--- src/rtl/play_control.sv ---
`default_nettype none
// ============================================================================
// Module   : play_control
// Purpose  : Lane-change sequencer for the player sprite: erase, reload, redraw.
// Revision : 1.0
// ============================================================================
module play_control #(
    parameter int PW = 16,
    parameter int PH = 8
) (
    input  logic       clock,
    input  logic       reset,
    input  logic       move_left,
    input  logic       move_right,
    output logic       ld_1,
    output logic       ld_2,
    output logic       ld_3,
    output logic       ld_4,
    output logic       erase,
    output logic       draw,
    output logic       plot,
    output logic [4:0] x_off,
    output logic [3:0] y_off,
    output logic [1:0] lane,
    output logic       busy
);

    typedef enum logic [2:0] {
        INIT_LOAD = 3'd0,
        INIT_DRAW = 3'd1,
        IDLE      = 3'd2,
        ERASE_SET = 3'd3,
        ERASE_PIX = 3'd4,
        LOAD      = 3'd5,
        DRAW_PIX  = 3'd6
    } state_t;

    typedef enum logic [1:0] {
        P_NONE  = 2'd0,
        P_LEFT  = 2'd1,
        P_RIGHT = 2'd2
    } pend_t;

    localparam logic [4:0] X_LAST = 5'(PW - 1);
    localparam logic [3:0] Y_LAST = 4'(PH - 1);

    state_t     state, state_n;
    pend_t      pending, pending_n;
    logic [1:0] target, target_n;
    logic       prev_left, prev_right;
    logic       rise_l, rise_r;
    logic       last_pix, scan, take, accept, ld_en, target_ok;
    logic [1:0] ld_sel;

    assign rise_l   = move_left  & ~prev_left;
    assign rise_r   = move_right & ~prev_right;
    assign last_pix = (x_off == X_LAST) && (y_off == Y_LAST);

    always_comb begin
        target_n  = (pending == P_LEFT) ? lane - 2'd1 : lane + 2'd1;
        target_ok = (pending == P_LEFT) ? (lane != 2'd0) : (lane != 2'd3);
    end

    always_comb begin
        state_n = state;
        busy    = 1'b1;
        plot    = 1'b0;
        erase   = 1'b0;
        draw    = 1'b0;
        ld_en   = 1'b0;
        ld_sel  = lane;
        scan    = 1'b0;
        take    = 1'b0;
        accept  = 1'b0;
        case (state)
            INIT_LOAD: begin
                draw    = 1'b1;
                ld_en   = 1'b1;
                state_n = INIT_DRAW;
            end
            INIT_DRAW, DRAW_PIX: begin
                plot = 1'b1;
                scan = 1'b1;
                if (last_pix) state_n = IDLE;
            end
            IDLE: begin
                busy = 1'b0;
                if (pending != P_NONE) begin
                    take = 1'b1;
                    // Out-of-range requests are simply dropped.
                    if (target_ok) begin
                        accept  = 1'b1;
                        state_n = ERASE_SET;
                    end
                end
            end
            ERASE_SET: begin
                erase   = 1'b1;
                state_n = ERASE_PIX;
            end
            ERASE_PIX: begin
                plot = 1'b1;
                scan = 1'b1;
                if (last_pix) state_n = LOAD;
            end
            LOAD: begin
                draw    = 1'b1;
                ld_en   = 1'b1;
                ld_sel  = target;
                state_n = DRAW_PIX;
            end
            default: state_n = INIT_LOAD;
        endcase
        // While reset is held the outputs show the reset values.
        if (reset) begin
            busy   = 1'b1;
            plot   = 1'b0;
            erase  = 1'b0;
            draw   = 1'b0;
            ld_en  = 1'b1;
            ld_sel = 2'd0;
        end
    end

    always_comb begin
        pending_n = take ? P_NONE : pending;
        if (rise_l ^ rise_r) pending_n = rise_l ? P_LEFT : P_RIGHT;
    end

    assign ld_1 = ld_en && (ld_sel == 2'd0);
    assign ld_2 = ld_en && (ld_sel == 2'd1);
    assign ld_3 = ld_en && (ld_sel == 2'd2);
    assign ld_4 = ld_en && (ld_sel == 2'd3);

    always_ff @(posedge clock) begin
        prev_left  <= move_left;
        prev_right <= move_right;
        if (reset) begin
            state   <= INIT_LOAD;
            pending <= P_NONE;
            lane    <= 2'd0;
            target  <= 2'd0;
            x_off   <= 5'd0;
            y_off   <= 4'd0;
        end else begin
            state   <= state_n;
            pending <= pending_n;
            if (accept) target <= target_n;
            if (state == LOAD) lane <= target;
            if (scan) begin
                if (x_off == X_LAST) begin
                    x_off <= 5'd0;
                    y_off <= (y_off == Y_LAST) ? 4'd0 : y_off + 4'd1;
                end else begin
                    x_off <= x_off + 5'd1;
                end
            end
        end
    end

endmodule
`default_nettype wire

--- config.mk ---
export PLATFORM = ihp-sg13g2
export DESIGN_NAME = play_control
export DESIGN_NICKNAME = d
export VERILOG_FILES = /design/src/rtl/play_control.sv
export SDC_FILE = /design/constraint.sdc
export NUM_CORES = 1
export LEC_CHECK = 0
export ABC_CLOCK_PERIOD_IN_PS = 1400
export BUFFER_PORTS_ARGS = -buffer_cell sg13g2_buf_2
export CAP_MARGIN = 40
export CORE_MARGIN = 20
export CORE_UTILIZATION = 40
export CTS_CLUSTER_SIZE = 8
export DETAILED_ROUTE_END_ITERATION = 8
export GPL_TIMING_DRIVEN = 0
export SLEW_MARGIN = 0
export SYNTH_ARGS = -nofsm -noshare
export SYNTH_HDL_FRONTEND = slang
export SYNTH_SLANG_ARGS = --single-unit
--- constraint.sdc ---
create_clock -name clock -period 1.4 [get_ports clock]
set_clock_uncertainty 0.1 [all_clocks]
set_input_delay 0.28 -clock clock [delete_from_list [all_inputs] [get_ports clock]]
set_output_delay 0.28 -clock clock [all_outputs]
set_load 0.01 [all_outputs]
==> metrics.md, run 1 <==
| Metric | Value |
|---|---|
| # DRC | `0` |
| Final min period | `1500 ps` |
| Most numerous cell in the Yosys netlist | `dfrbpq_1` |
| Critical Path RT | `1020 ps` |
| Post-route total power | `0.00170 W` |
| Maximum VDD drop | `2.46 mV` |
| Nets | `199` |
| Total wire length | `4020 µm` |
| Ys flop type | `dfrbpq_1` |
| Slew Viols, Final | `0` |
| Final hold slack | `84.0 ps` |
| Post-synth top cells | `dfrbpq_1, nor2_1, a21oi_1` |
| RSZ-0062 raised after global routing | `yes` |
| Gr ovfl total | `0` |
| Largest net degree at the start of global routing | `9` |
| Status | `finished with violations` |
| Flop pwr share | `52.9%` |
| Layout area overhead | `30.1%` |
| Rel. slew slack | `90.7%` |
| Die Ht | `112 µm` |
| Syn Inst Count | `126` |
| Internal | `0.00129 W` |
| Avg Inst Size Synth | `16.2 µm²` |
| Antenna viol nets, final | `0` |
| Reg area | `983 µm²` |
| Mapped Area | `0.00205 mm²` |
| Hold crit path type | `in -> reg` |
| Tapcells | `0` |
| Dpl hpwl | `2800 µm` |
| # rows | `18` |
| Top-area cell type share of the netlist area | `47.9%` |
| Filler Cells Inserted | `286` |
| Pwr dens | `640 mW/mm²` |
| Comb power frac | `31.9%` |
| Ant diodes | `0` |
| I/O pins | `23` |
| IO Port Bufs | `22` |
| Clock buffer depth | `2` |
| Gpl congestion | `0.489` |
| Total clock sinks | `20` |
| Leak | `147 nW` |
| Vias per cell | `5.32` |
| Initial core utilization | `42.3%` |
| Post-synthesis cell type count | `24` |
| Reg clk slew, reported paths | `40 ps` |
| Worst Path Max Fanout | `7` |
| Total vias in the final route | `1026` |
| Synth area leader | `dfrbpq_1` |
| Crit path DAT | `1120 ps` |
| Final WS setup | `-97.4 ps` |
| Layout cell share with drive strength beyond 1 | `25.9%` |
| DR WL/cell | `20.8 µm` |
| Synth area leaders | `dfrbpq_1, nor2_1, a21oi_1` |
| CTS tree | `done` |
| Clock power frac | `15.2%` |
| Tightest Pin Transition | `234 ps` |
| Final setup fails | `5` |
| Vias in the first global route | `974` |
| Root buf cell | `buf_4` |
| Crit Path Class | `reg -> out` |
| Worst-Skew Late Latency | `190 ps` |
| Setup crit end kind | `output port` |
| Fin util | `55.1%` |
| Max Cap Viol | `0` |
| First-pass GRT wire length | `6080 µm` |
| H-Tree Depth | `2` |
| Final Cycle Share | `107%` |
| Chip width | `112 µm` |
| Switching share of power | `24.3%` |
| Final hold violation count | `0` |
| Hold Path Depth | `1` |
| GRT Overall Usage | `4.52%` |
| TNS Setup | `-349 ps` |
| Yosys reg bits | `20` |
| P_sw | `0.000414 W` |
| Full die area | `0.0124 mm²` |
| Max-fanout violation count | `0` |
| Failing checks | `setup timing` |
| Initial antenna violation count | `0` |
| Ys Warns | `1` |
| Core area | `0.00483 mm²` |
| Sequential fraction of the synthesis area | `47.9%` |
| CTS buffer count | `5` |
| Max Clock Freq | `0.668 GHz` |
| Pre-Repair DR Iteration Count | `4` |
| Crit path launch type | `flip-flop` |
| Initial DRC count | `46` |
| Multi-input logic area | `954 µm²` |
| Reg2reg path depth | `9` |
[path summary, 6_finish.rpt]
check | startpoint | endpoint | slack, ps
worst max register to register | state[0]$_SDFFE_PP0P_ | state[2]$_SDFFE_PP0P_ | 120
worst min register to register | y_off[3]$_SDFFE_PP0P_ | y_off[3]$_SDFFE_PP0P_ | 190
worst min-delay path | move_right | prev_right$_DFF_P_ | 80
worst max-delay path | state[2]$_SDFFE_PP0P_ | ld_3 | -100
[registers in the layout (all words and copies together), names as in the netlist]
register	flops
x_off	5
y_off	4
state	3
lane	2
pending	2
target	2
prev_left	1
prev_right	1
[power groups by stage]
stage,registers (W),clock network [W],logic (W)
2_1_floorplan,0.000902,0,0.000363
3_3_place_gp,0.000902,0,0.000458
3_5_place_dp,0.000905,0,0.000482
4_1_cts,0.000900,0.000272,0.000516
5_1_grt,0.000907,0.000295,0.000588
6_report,0.000901,0.000259,0.000543
[critical path, cell delays in order, from the launching register on]
cell	delay (ps)
dfrbpq_1	190
buf_8	80
nand3b_1	110
mux2_1	160
nor2b_2	100
buf_2	90
nor3_2	90
buf_2	110
[what timing repair did]
item | CTS | global route
hold buffers | 0 | 0
setup endpoints to repair | 15 | 7
gates resized for setup | 17 | 8
pin swaps | 3 | 3
setup buffers | 7 | 11
[metal layers]
layer	routed length (µm)	vias up	global-route usage, %
Metal5	0	-	0
Metal4	160	0	0
Metal3	1380	25	5.82
Metal2	2480	447	13.3
Metal1	-	554	-
[cell families (layout without fill, tap and decap cells)]
| group | count (synthesis) | in the layout | synth area share, % |
|---|---|---|---|
| XOR/XNOR | 7 | 7 | 4.96 |
| multiplexers | 3 | 3 | 2.75 |
| AO/OA/AOI/OAI | 21 | 21 | 9.48 |
| other | 1 | 20 | 0.355 |
| flip-flops | 20 | 20 | 47.9 |
| AND/OR/NAND/NOR | 61 | 61 | 26.3 |
| buffers and inverters | 13 | 61 | 8.24 |
[area by class of cell]
type | instances | area share, %
plain buffers | 4 | 2.32
flip-flops and latches | 20 | 36.9
clock buffers | 5 | 2.73
inverters | 7 | 1.57
repair buffers | 45 | 15.1
multi-input cells | 92 | 35.9
tie cells | 20 | 5.45
[stage by stage]
stage | area (µm²) | setup WS, ps | cells
6_report | 2660 | -97.4 | 193
5_1_grt | 2660 | -181 | 193
4_1_cts | 2570 | -123 | 183
3_5_place_dp | 2430 | -157 | 173
3_3_place_gp | 2380 | 45.6 | 167
2_1_floorplan | 2180 | 146 | 145
[layout by cell type, fill, tap and decap left out, drive strengths merged, types with 7 or more instances in the layout]
master  instances
nand2b         12
o21ai           7
nor2           17
nor3            8
buf            54
nand2           8
inv             7
dfrbpq         20
tiehi          20
a21oi          12
Note: power is estimated with default switching activity, not from simulation.
==> run 2, diff against run 1 <==
--- a/config.mk
+++ b/config.mk
@@ -5,6 +5,7 @@
 export SDC_FILE = /design/constraint.sdc
 export NUM_CORES = 1
 export LEC_CHECK = 0
+export ABC_AREA = 1
 export ABC_CLOCK_PERIOD_IN_PS = 1400
 export BUFFER_PORTS_ARGS = -buffer_cell sg13g2_buf_2
 export CAP_MARGIN = 40
==> run 2 against run 1 <==
Effect of this change: non-clock buffer count unchanged; cell count is 7.8% higher; first-iteration DRC count down 22%; sequential power barely moved; area after synthesis down 2.9%; largest power group unchanged; global-route usage about the same; the flow still finishes with violations (setup timing); critical path depth is 3 higher.
==> metrics.md, run 2 <==
| Metric | Value |
|---|---|
| Root buf cell | `buf_4` |
| Pre-Repair DR Iteration Count | `4 (unchanged)` |
| Maximum VDD drop | `3.76 mV (+53%)` |
| Sequential fraction of the synthesis area | `49.3% (+1.4 points)` |
| Largest stage delay on the critical path | `220 ps (+30 ps)` |
| Clock power frac | `15.8% (+0.6 points)` |
| CTS tree | `done` |
| Most frequent cells in the layout | `buf_2, buf_1, tiehi` |
| Post-synth top cells | `nand2_1, dfrbpq_1, inv_1, nor2_1, nand3_1` |
| Post-synthesis mux area share | `0% (-2.7 points)` |
| Status | `finished with violations` |
| Initial DRC count | `36 (-22%)` |
| Synth area leaders | `dfrbpq_1, nand2_1, nor2_1` |
| IO Port Bufs | `22 (unchanged)` |
| Final Cycle Share | `106% (-1.2 points)` |
| Dpl hpwl | `2750 µm (-1.7%)` |
| Final WS setup | `-81.3 ps (+16.1 ps)` |
| Die Ht | `110 µm (-0.95%)` |
| Filler Cells Inserted | `273 (-4.5%)` |
| Worst Path Max Fanout | `3 (-4)` |
| I/O pins | `23 (unchanged)` |
| Layout area overhead | `31.3%` |
| Combinational family with the most area after synthesis | `simple AND/OR/NAND/NOR gates` |
| Tightest Pin Transition | `191 ps (-42.6 ps)` |
| Total clock sinks | `20 (unchanged)` |
| Largest register FFs | `5 (unchanged)` |
| Leak | `126 nW (-15%)` |
| Gpl congestion | `0.506 (+3.6%)` |
| Vias per cell | `5.07 (-4.7%)` |
| # rows | `17 (-1)` |
| Delay-heaviest family, CP | `simple AND/OR/NAND/NOR gates` |
| Avg Inst Size Synth | `14.5 µm² (-11%)` |
| Core area | `0.00450 mm² (-6.8%)` |
| Yosys reg bits | `20 (unchanged)` |
| Max-fanout violation count | `0 (unchanged)` |
| Final hold violation count | `0 (unchanged)` |
| CTS buffer count | `5 (unchanged)` |
| Reg clk slew, reported paths | `40 ps (about the same)` |
| Full die area | `0.0122 mm² (-1.9%)` |
| CP max-delay cell | `dfrbpq_2` |
| Total vias in the final route | `1054 (+2.7%)` |
| FF-to-FF setup slack | `30 ps (-90 ps)` |
| Tapcells | `0 (unchanged)` |
| Clock buffer depth | `2 (unchanged)` |
| RSZ-0062 raised after global routing | `yes` |
| Post-synthesis cell type count | `24 (unchanged)` |
| H-Tree Depth | `2 (unchanged)` |
| Layout cell share with drive strength beyond 1 | `26.4% (+0.54 points)` |
| Multi-input logic area | `869 µm² (-8.9%)` |
| Critical Path RT | `1020 ps (about the same)` |
| Buf/Inv on CP | `5 (+2)` |
| Pwr dens | `611 mW/mm² (-4.5%)` |
| GRT Overall Usage | `4.48% (-0.038 points)` |
| Final min period | `1480 ps (-16.1 ps)` |
| Critical path cell sequence | `inv_8, nor3_2, inv_1, nand2_2, nand3_1, inv_1, buf_1, nand2_2, nor2_2, buf_2` |
| Syn Inst Count | `137 (+8.7%)` |
| Flop pwr share | `56.3% (+3.4 points)` |
| Comb power frac | `27.8% (-4.1 points)` |
| Ys flop type | `dfrbpq_1` |
| Chip width | `110 µm (-0.95%)` |
| Biggest register | `x_off` |
| Antenna viol nets, final | `0 (unchanged)` |
| Hold bufs inserted after CTS | `0 (unchanged)` |
| Internal | `0.00119 W (-7.7%)` |
| Gr ovfl total | `0 (unchanged)` |
| Synth area leader | `dfrbpq_1` |
| Rel. slew slack | `92.4% (+1.7 points)` |
| Vias in the first global route | `1071 (+10%)` |
| Worst-Skew Late Latency | `190 ps (about the same)` |
| Largest net degree at the start of global routing | `9 (unchanged)` |
| Post-synthesis compound-gate area fraction | `6.03% (-3.5 points)` |
| Commonest non-fill, non-tap cell in the layout | `buf_2` |
| Initial antenna violation count | `0 (unchanged)` |
| Max Cap Viol | `0 (unchanged)` |
| Top-area cell type share of the netlist area | `49.3% (+1.4 points)` |
| Simple-gate area share of the yosys netlist | `35.5% (+9.2 points)` |
| Crit path DAT | `1100 ps (-20 ps)` |
| Setup crit end kind | `output port` |
| Total wire length | `3750 µm (-6.7%)` |
| TNS Setup | `-255 ps (+93.9 ps)` |
| Ys Warns | `1 (unchanged)` |
| Failing checks | `setup timing` |
| Initial core utilization | `44.1% (+1.8 points)` |
| Most numerous cell in the Yosys netlist | `nand2_1` |
| Reg area | `985 µm² (+0.18%)` |
| Ant diodes | `0 (unchanged)` |
| Switching share of power | `25.3% (+1.0 points)` |
| Mapped Area | `0.00199 mm² (-2.9%)` |
| XOR/XNOR Fraction of Synth Area | `1.46% (-3.5 points)` |
| # DRC | `0 (unchanged)` |
| Final hold slack | `84.3 ps (+0.250 ps)` |
| P_sw | `0.000404 W (-2.4%)` |
| Final setup fails | `5 (unchanged)` |
| DR WL/cell | `18.0 µm (-13%)` |
| Max Clock Freq | `0.675 GHz (+1.1%)` |
| Largest regs | `x_off: 5 flops, y_off: 4 flops, state: 3 flops` |
| Hold crit path type | `in -> reg` |
| Crit path launch type | `flip-flop` |
| Slew Viols, Final | `0 (unchanged)` |
| First-pass GRT wire length | `6130 µm (+0.84%)` |
| Crit Path Class | `reg -> out` |
| Nets | `214 (+7.5%)` |
==> run 2: cell count changes in the layout (fill, tap and decap cells not counted), sizes merged, moves of 3 or more <==
cell / previous run / this run
inv: 7 / 20
nand3b: 3 / 0
nand2: 8 / 24
o21ai: 7 / 4
xnor2: 5 / 2
a21oi: 12 / 8
nor3: 8 / 14
nand3: 3 / 10
and2: 0 / 3
nand2b: 12 / 2
mux2: 3 / 0
==> run 2: repair_timing <==
item	in CTS	in global routing
resized for setup	7	6
pin swaps	3	5
setup endpoints to repair	4	6
setup buffers	17	9
==> run 2: final cells by class <==
class                   count  area share [%]
clock buffers               5            2.78
inverters                  20            4.80
flip-flops and latches     20            37.8
repair buffers             47            15.0
multi-input cells          94            33.3
plain buffers               2           0.834
tie cells                  20            5.56
==> run 2: kinds of logic (layout without fill, tap and decap cells) <==
kind of cell | after synthesis | count (layout)
AND/OR/NAND/NOR | 79 | 79
buffers and inverters | 22 | 74
flip-flops | 20 | 20
XOR/XNOR | 2 | 2
other | 1 | 20
AO/OA/AOI/OAI | 13 | 13
==> run 2: power by group through the flow <==
stage	logic, W	registers (W)	clock network (W)
after floorplan	0.000245	0.000916	0
after global placement	0.000337	0.000923	0
after detailed placement	0.000346	0.000923	0
after CTS	0.000403	0.000898	0.000263
after global routing	0.000497	0.000903	0.000281
final	0.000443	0.000898	0.000253
==> run 2: stage by stage <==
stage	util, %	std cells	setup WS [ps]	cell area [µm²]	total power (W)
after floorplan	-	156	241	2120	0.00116
after global placement	51.6	178	74.1	2320	0.00126
after detailed placement	51.9	180	-33.1	2340	0.00127
after CTS	56.8	202	-8.93	2560	0.00156
after global routing	57.9	208	-180	2610	0.00168
final	57.9	208	-81.3	2610	0.00159
==> run 2: worst register-to-register path, delay by kind of cell, from the launching register on <==
kind | cells | stage delay [ps]
flops | 1 | 220
simple gates | 3 | 240
buf+inv | 11 | 710
==> run 2: worst paths after layout <==
kind,start,endpoint,depth (start not counted)
worst min-delay path,move_right,prev_right$_DFF_P_,1
worst min register to register,y_off[3]$_SDFFE_PP0P_,y_off[3]$_SDFFE_PP0P_,2
worst max register to register,state[2]$_SDFFE_PP0P_,lane[0]$_DFF_P_,14
worst max-delay path,state[2]$_SDFFE_PP0P_,ld_2,10
==> run 2: routing by layer <==
metal / up-vias / wire, µm / track usage [%]
Metal1: 577 / - / -
Metal2: 455 / 2050 / 11.4
Metal3: 22 / 1590 / 7.09
Metal4: 0 / 111 / 0
Metal5: - / 0 / 0
==> run 3, diff against run 2 <==
--- a/config.mk
+++ b/config.mk
@@ -14,6 +14,7 @@
 export CTS_CLUSTER_SIZE = 8
 export DETAILED_ROUTE_END_ITERATION = 8
 export GPL_TIMING_DRIVEN = 0
+export PLACE_DENSITY_LB_ADDON = 0.15
 export SLEW_MARGIN = 0
 export SYNTH_ARGS = -nofsm -noshare
 export SYNTH_HDL_FRONTEND = slang
==> run 3 against run 2 <==
Effect of this change: largest cell class unchanged; register-to-register slack improved by 80 ps; the flow still finishes with violations (setup timing); critical path depth shrank 1; non-clock buffer count fell by 11.
==> metrics.md, run 3 (synthesis results as in run 2) <==
| Metric | Value |
|---|---|
| CTS buffer count | `5 (unchanged)` |
| Reg clk slew, reported paths | `40 ps (about the same)` |
| Metal3 WL | `1500 µm (-5.5%)` |
| Cell area after layout | `0.00253 mm² (-3.1%)` |
| I/O pins | `23 (unchanged)` |
| Non-Filler Instances | `197 (-5.3%)` |
| CP max-delay cell | `dfrbpq_2` |
| Placed Cells | `180 (unchanged)` |
| Crit path DAT | `1020 ps (-80 ps)` |
| Pwr dens | `629 mW/mm² (+2.9%)` |
| Worst Path Max Fanout | `4 (+1)` |
| Gr ovfl total | `0 (unchanged)` |
| Max Clock Freq | `0.712 GHz (+5.5%)` |
| Vias per cell | `4.91 (-3.1%)` |
| Hold crit path type | `in -> reg` |
| Layout area overhead | `27.3%` |
| Final hold violation count | `0 (unchanged)` |
| Max-fanout violation count | `0 (unchanged)` |
| Dpl hpwl | `2730 µm (-1.1%)` |
| Rel. slew slack | `92.0% (-0.36 points)` |
| Hold Path Depth | `1 (unchanged)` |
| Commonest non-fill, non-tap cell in the layout | `buf_2` |
| Total vias in the final route | `967 (-8.3%)` |
| IO Port Bufs | `22 (unchanged)` |
| Worst Hold Path EP | `prev_right$_DFF_P_` |
| Crit Path Class | `reg -> out` |
| Total wire length | `3580 µm (-4.6%)` |
| Setup crit end kind | `output port` |
| Final Cycle Share | `100% (-5.5 points)` |
| Initial antenna violation count | `0 (unchanged)` |
| Worst-Skew Late Latency | `190 ps (about the same)` |
| Vias in the first global route | `1026 (-4.2%)` |
| Critical Path RT | `1020 ps (about the same)` |
| Nets | `203 (-5.1%)` |
| Largest stage delay on the critical path | `220 ps (about the same)` |
| Chip width | `110 µm (unchanged)` |
| Largest net degree at the start of global routing | `9 (unchanged)` |
| GRT Overall Usage | `4.28% (-0.20 points)` |
| Final setup fails | `1 (-4)` |
| Tightest Pin Transition | `200 ps (+9.07 ps)` |
| Antenna viol nets, final | `0 (unchanged)` |
| RSZ-0062 raised after global routing | `yes` |
| Root buf cell | `buf_4` |
| Gpl congestion | `0.484 (-4.4%)` |
| Leak | `129 nW (+3.0%)` |
| Hold bufs inserted after CTS | `0 (unchanged)` |
| Min-delay src | `move_right` |
| Most frequent cells in the layout | `buf_2, tiehi, nand2_1` |
| Final WS setup | `-3.82 ps (+77.5 ps)` |
| Die Ht | `110 µm (unchanged)` |
| CTS tree | `done` |
| Critical path cell sequence | `inv_8, nor3_2, inv_2, nand2_2, nand3_1, inv_1, nand2_2, nor2_2, buf_2` |
| Status | `finished with violations` |
| First-pass GRT wire length | `5790 µm (-5.5%)` |
| Maximum VDD drop | `6.09 mV (+62%)` |
| Core area | `0.00450 mm² (unchanged)` |
| Slew Viols, Final | `0 (unchanged)` |
| Largest register FFs | `5 (unchanged)` |
| Layout cell share with drive strength beyond 1 | `27.4% (+0.97 points)` |
| Cell mode on critical path | `nand2_2` |
| FF-to-FF setup slack | `110 ps (+80 ps)` |
| Initial DRC count | `35 (-2.8%)` |
| Filler Cells Inserted | `280 (+2.6%)` |
| DRT Metal2 WL | `2040 µm (-0.34%)` |
| Reg2reg path depth | `11 (-3)` |
| Failing checks | `setup timing` |
| Full die area | `0.0122 mm² (unchanged)` |
| Largest regs | `x_off: 5 flops, y_off: 4 flops, state: 3 flops` |
| Metal4 WL post-DR | `34 µm (-69%)` |
| Max Cap Viol | `0 (unchanged)` |
| Total clock sinks | `20 (unchanged)` |
| Worst R2R End | `y_off[2]$_SDFFE_PP0P_` |
| Worst r2r src | `state[2]$_SDFFE_PP0P_` |
| Pre-Repair DR Iteration Count | `4 (unchanged)` |
| DR WL/cell | `18.2 µm (+0.77%)` |
| Ant diodes | `0 (unchanged)` |
| # DRC | `0 (unchanged)` |
| Tapcells | `0 (unchanged)` |
| # rows | `17 (unchanged)` |
| Clock buffer depth | `2 (unchanged)` |
| H-Tree Depth | `2 (unchanged)` |
| Biggest register | `x_off` |
| Final min period | `1400 ps (-77.5 ps)` |
| Cell Area, Placed | `0.00234 mm² (unchanged)` |
| Initial core utilization | `44.1% (unchanged)` |
| Crit path launch type | `flip-flop` |
| Post-route total power | `0.00159 W (-0.21%)` |
run 3: cell types whose count changed in the layout (fill, tap and decap cells not counted), sizes merged:
cell and change:
buf -11
run 3: worst max-delay path: cells and delay by family (launching register included):
family                 cells  cell delay [ps]
buffers and inverters      4              250
flip-flops                 1              220
AND/OR/NAND/NOR            5              370
run 3: per-layer routing:
layer	global-route usage (%)	vias up	part of all wire (%)
Metal5	0	-	0
Metal4	0	0	0.95
Metal3	6.77	6	42
Metal2	10.9	409	57
Metal1	-	552	-
run 3: report_power, final:
group | switching [W] | internal (W)
Sequential | 0.0000347 | 0.000861
Clock | 0.000122 | 0.000131
Combinational | 0.000250 | 0.000192
Total | 0.000407 | 0.00118
run 3: timing repair:
| action | CTS | global route |
|---|---|---|
| setup buffers | 5 | 7 |
| setup endpoints to repair | 4 | 5 |
| pin swaps | 2 | 1 |
| resized for setup | 6 | 5 |
| endpoints found under the hold margin | 0 | 0 |
run 3: worst max path at each step:
stage	startpoint	endpoint	slack (ps)	cells after the start
after detailed placement	reset	ld_4	-20	8
after floorplan	state[2]$_SDFFE_PP0P_	ld_2	240	8
after CTS	state[2]$_SDFFE_PP0P_	ld_2	-2	9
final	state[2]$_SDFFE_PP0P_	ld_4	-4	9
after global placement	reset	ld_2	80	7
after global routing	state[2]$_SDFFE_PP0P_	ld_3	-90	7
run 3: area by class of cell:
cell class | instances | area, µm² | area share [%]
multi-input cells | 94 | 869 | 34.4
plain buffers | 2 | 21.8 | 0.861
clock buffers | 5 | 72.6 | 2.87
tie cells | 20 | 145 | 5.74
flip-flops and latches | 20 | 985 | 39.0
repair buffers | 36 | 308 | 12.2
inverters | 20 | 127 | 5.02
run 3: metrics by stage:
step	setup slack [ps]	hold slack [ps]	utilization (%)	setup TNS, ps
after floorplan	241	187	-	0
after global placement	78.7	185	51.6	0
after CTS	-1.67	82.7	54.8	-3.30
final	-3.82	87.5	56.2	-3.82
after global routing	-94.7	75.4	56.2	-332
after detailed placement	-23.9	194	51.9	-30.0
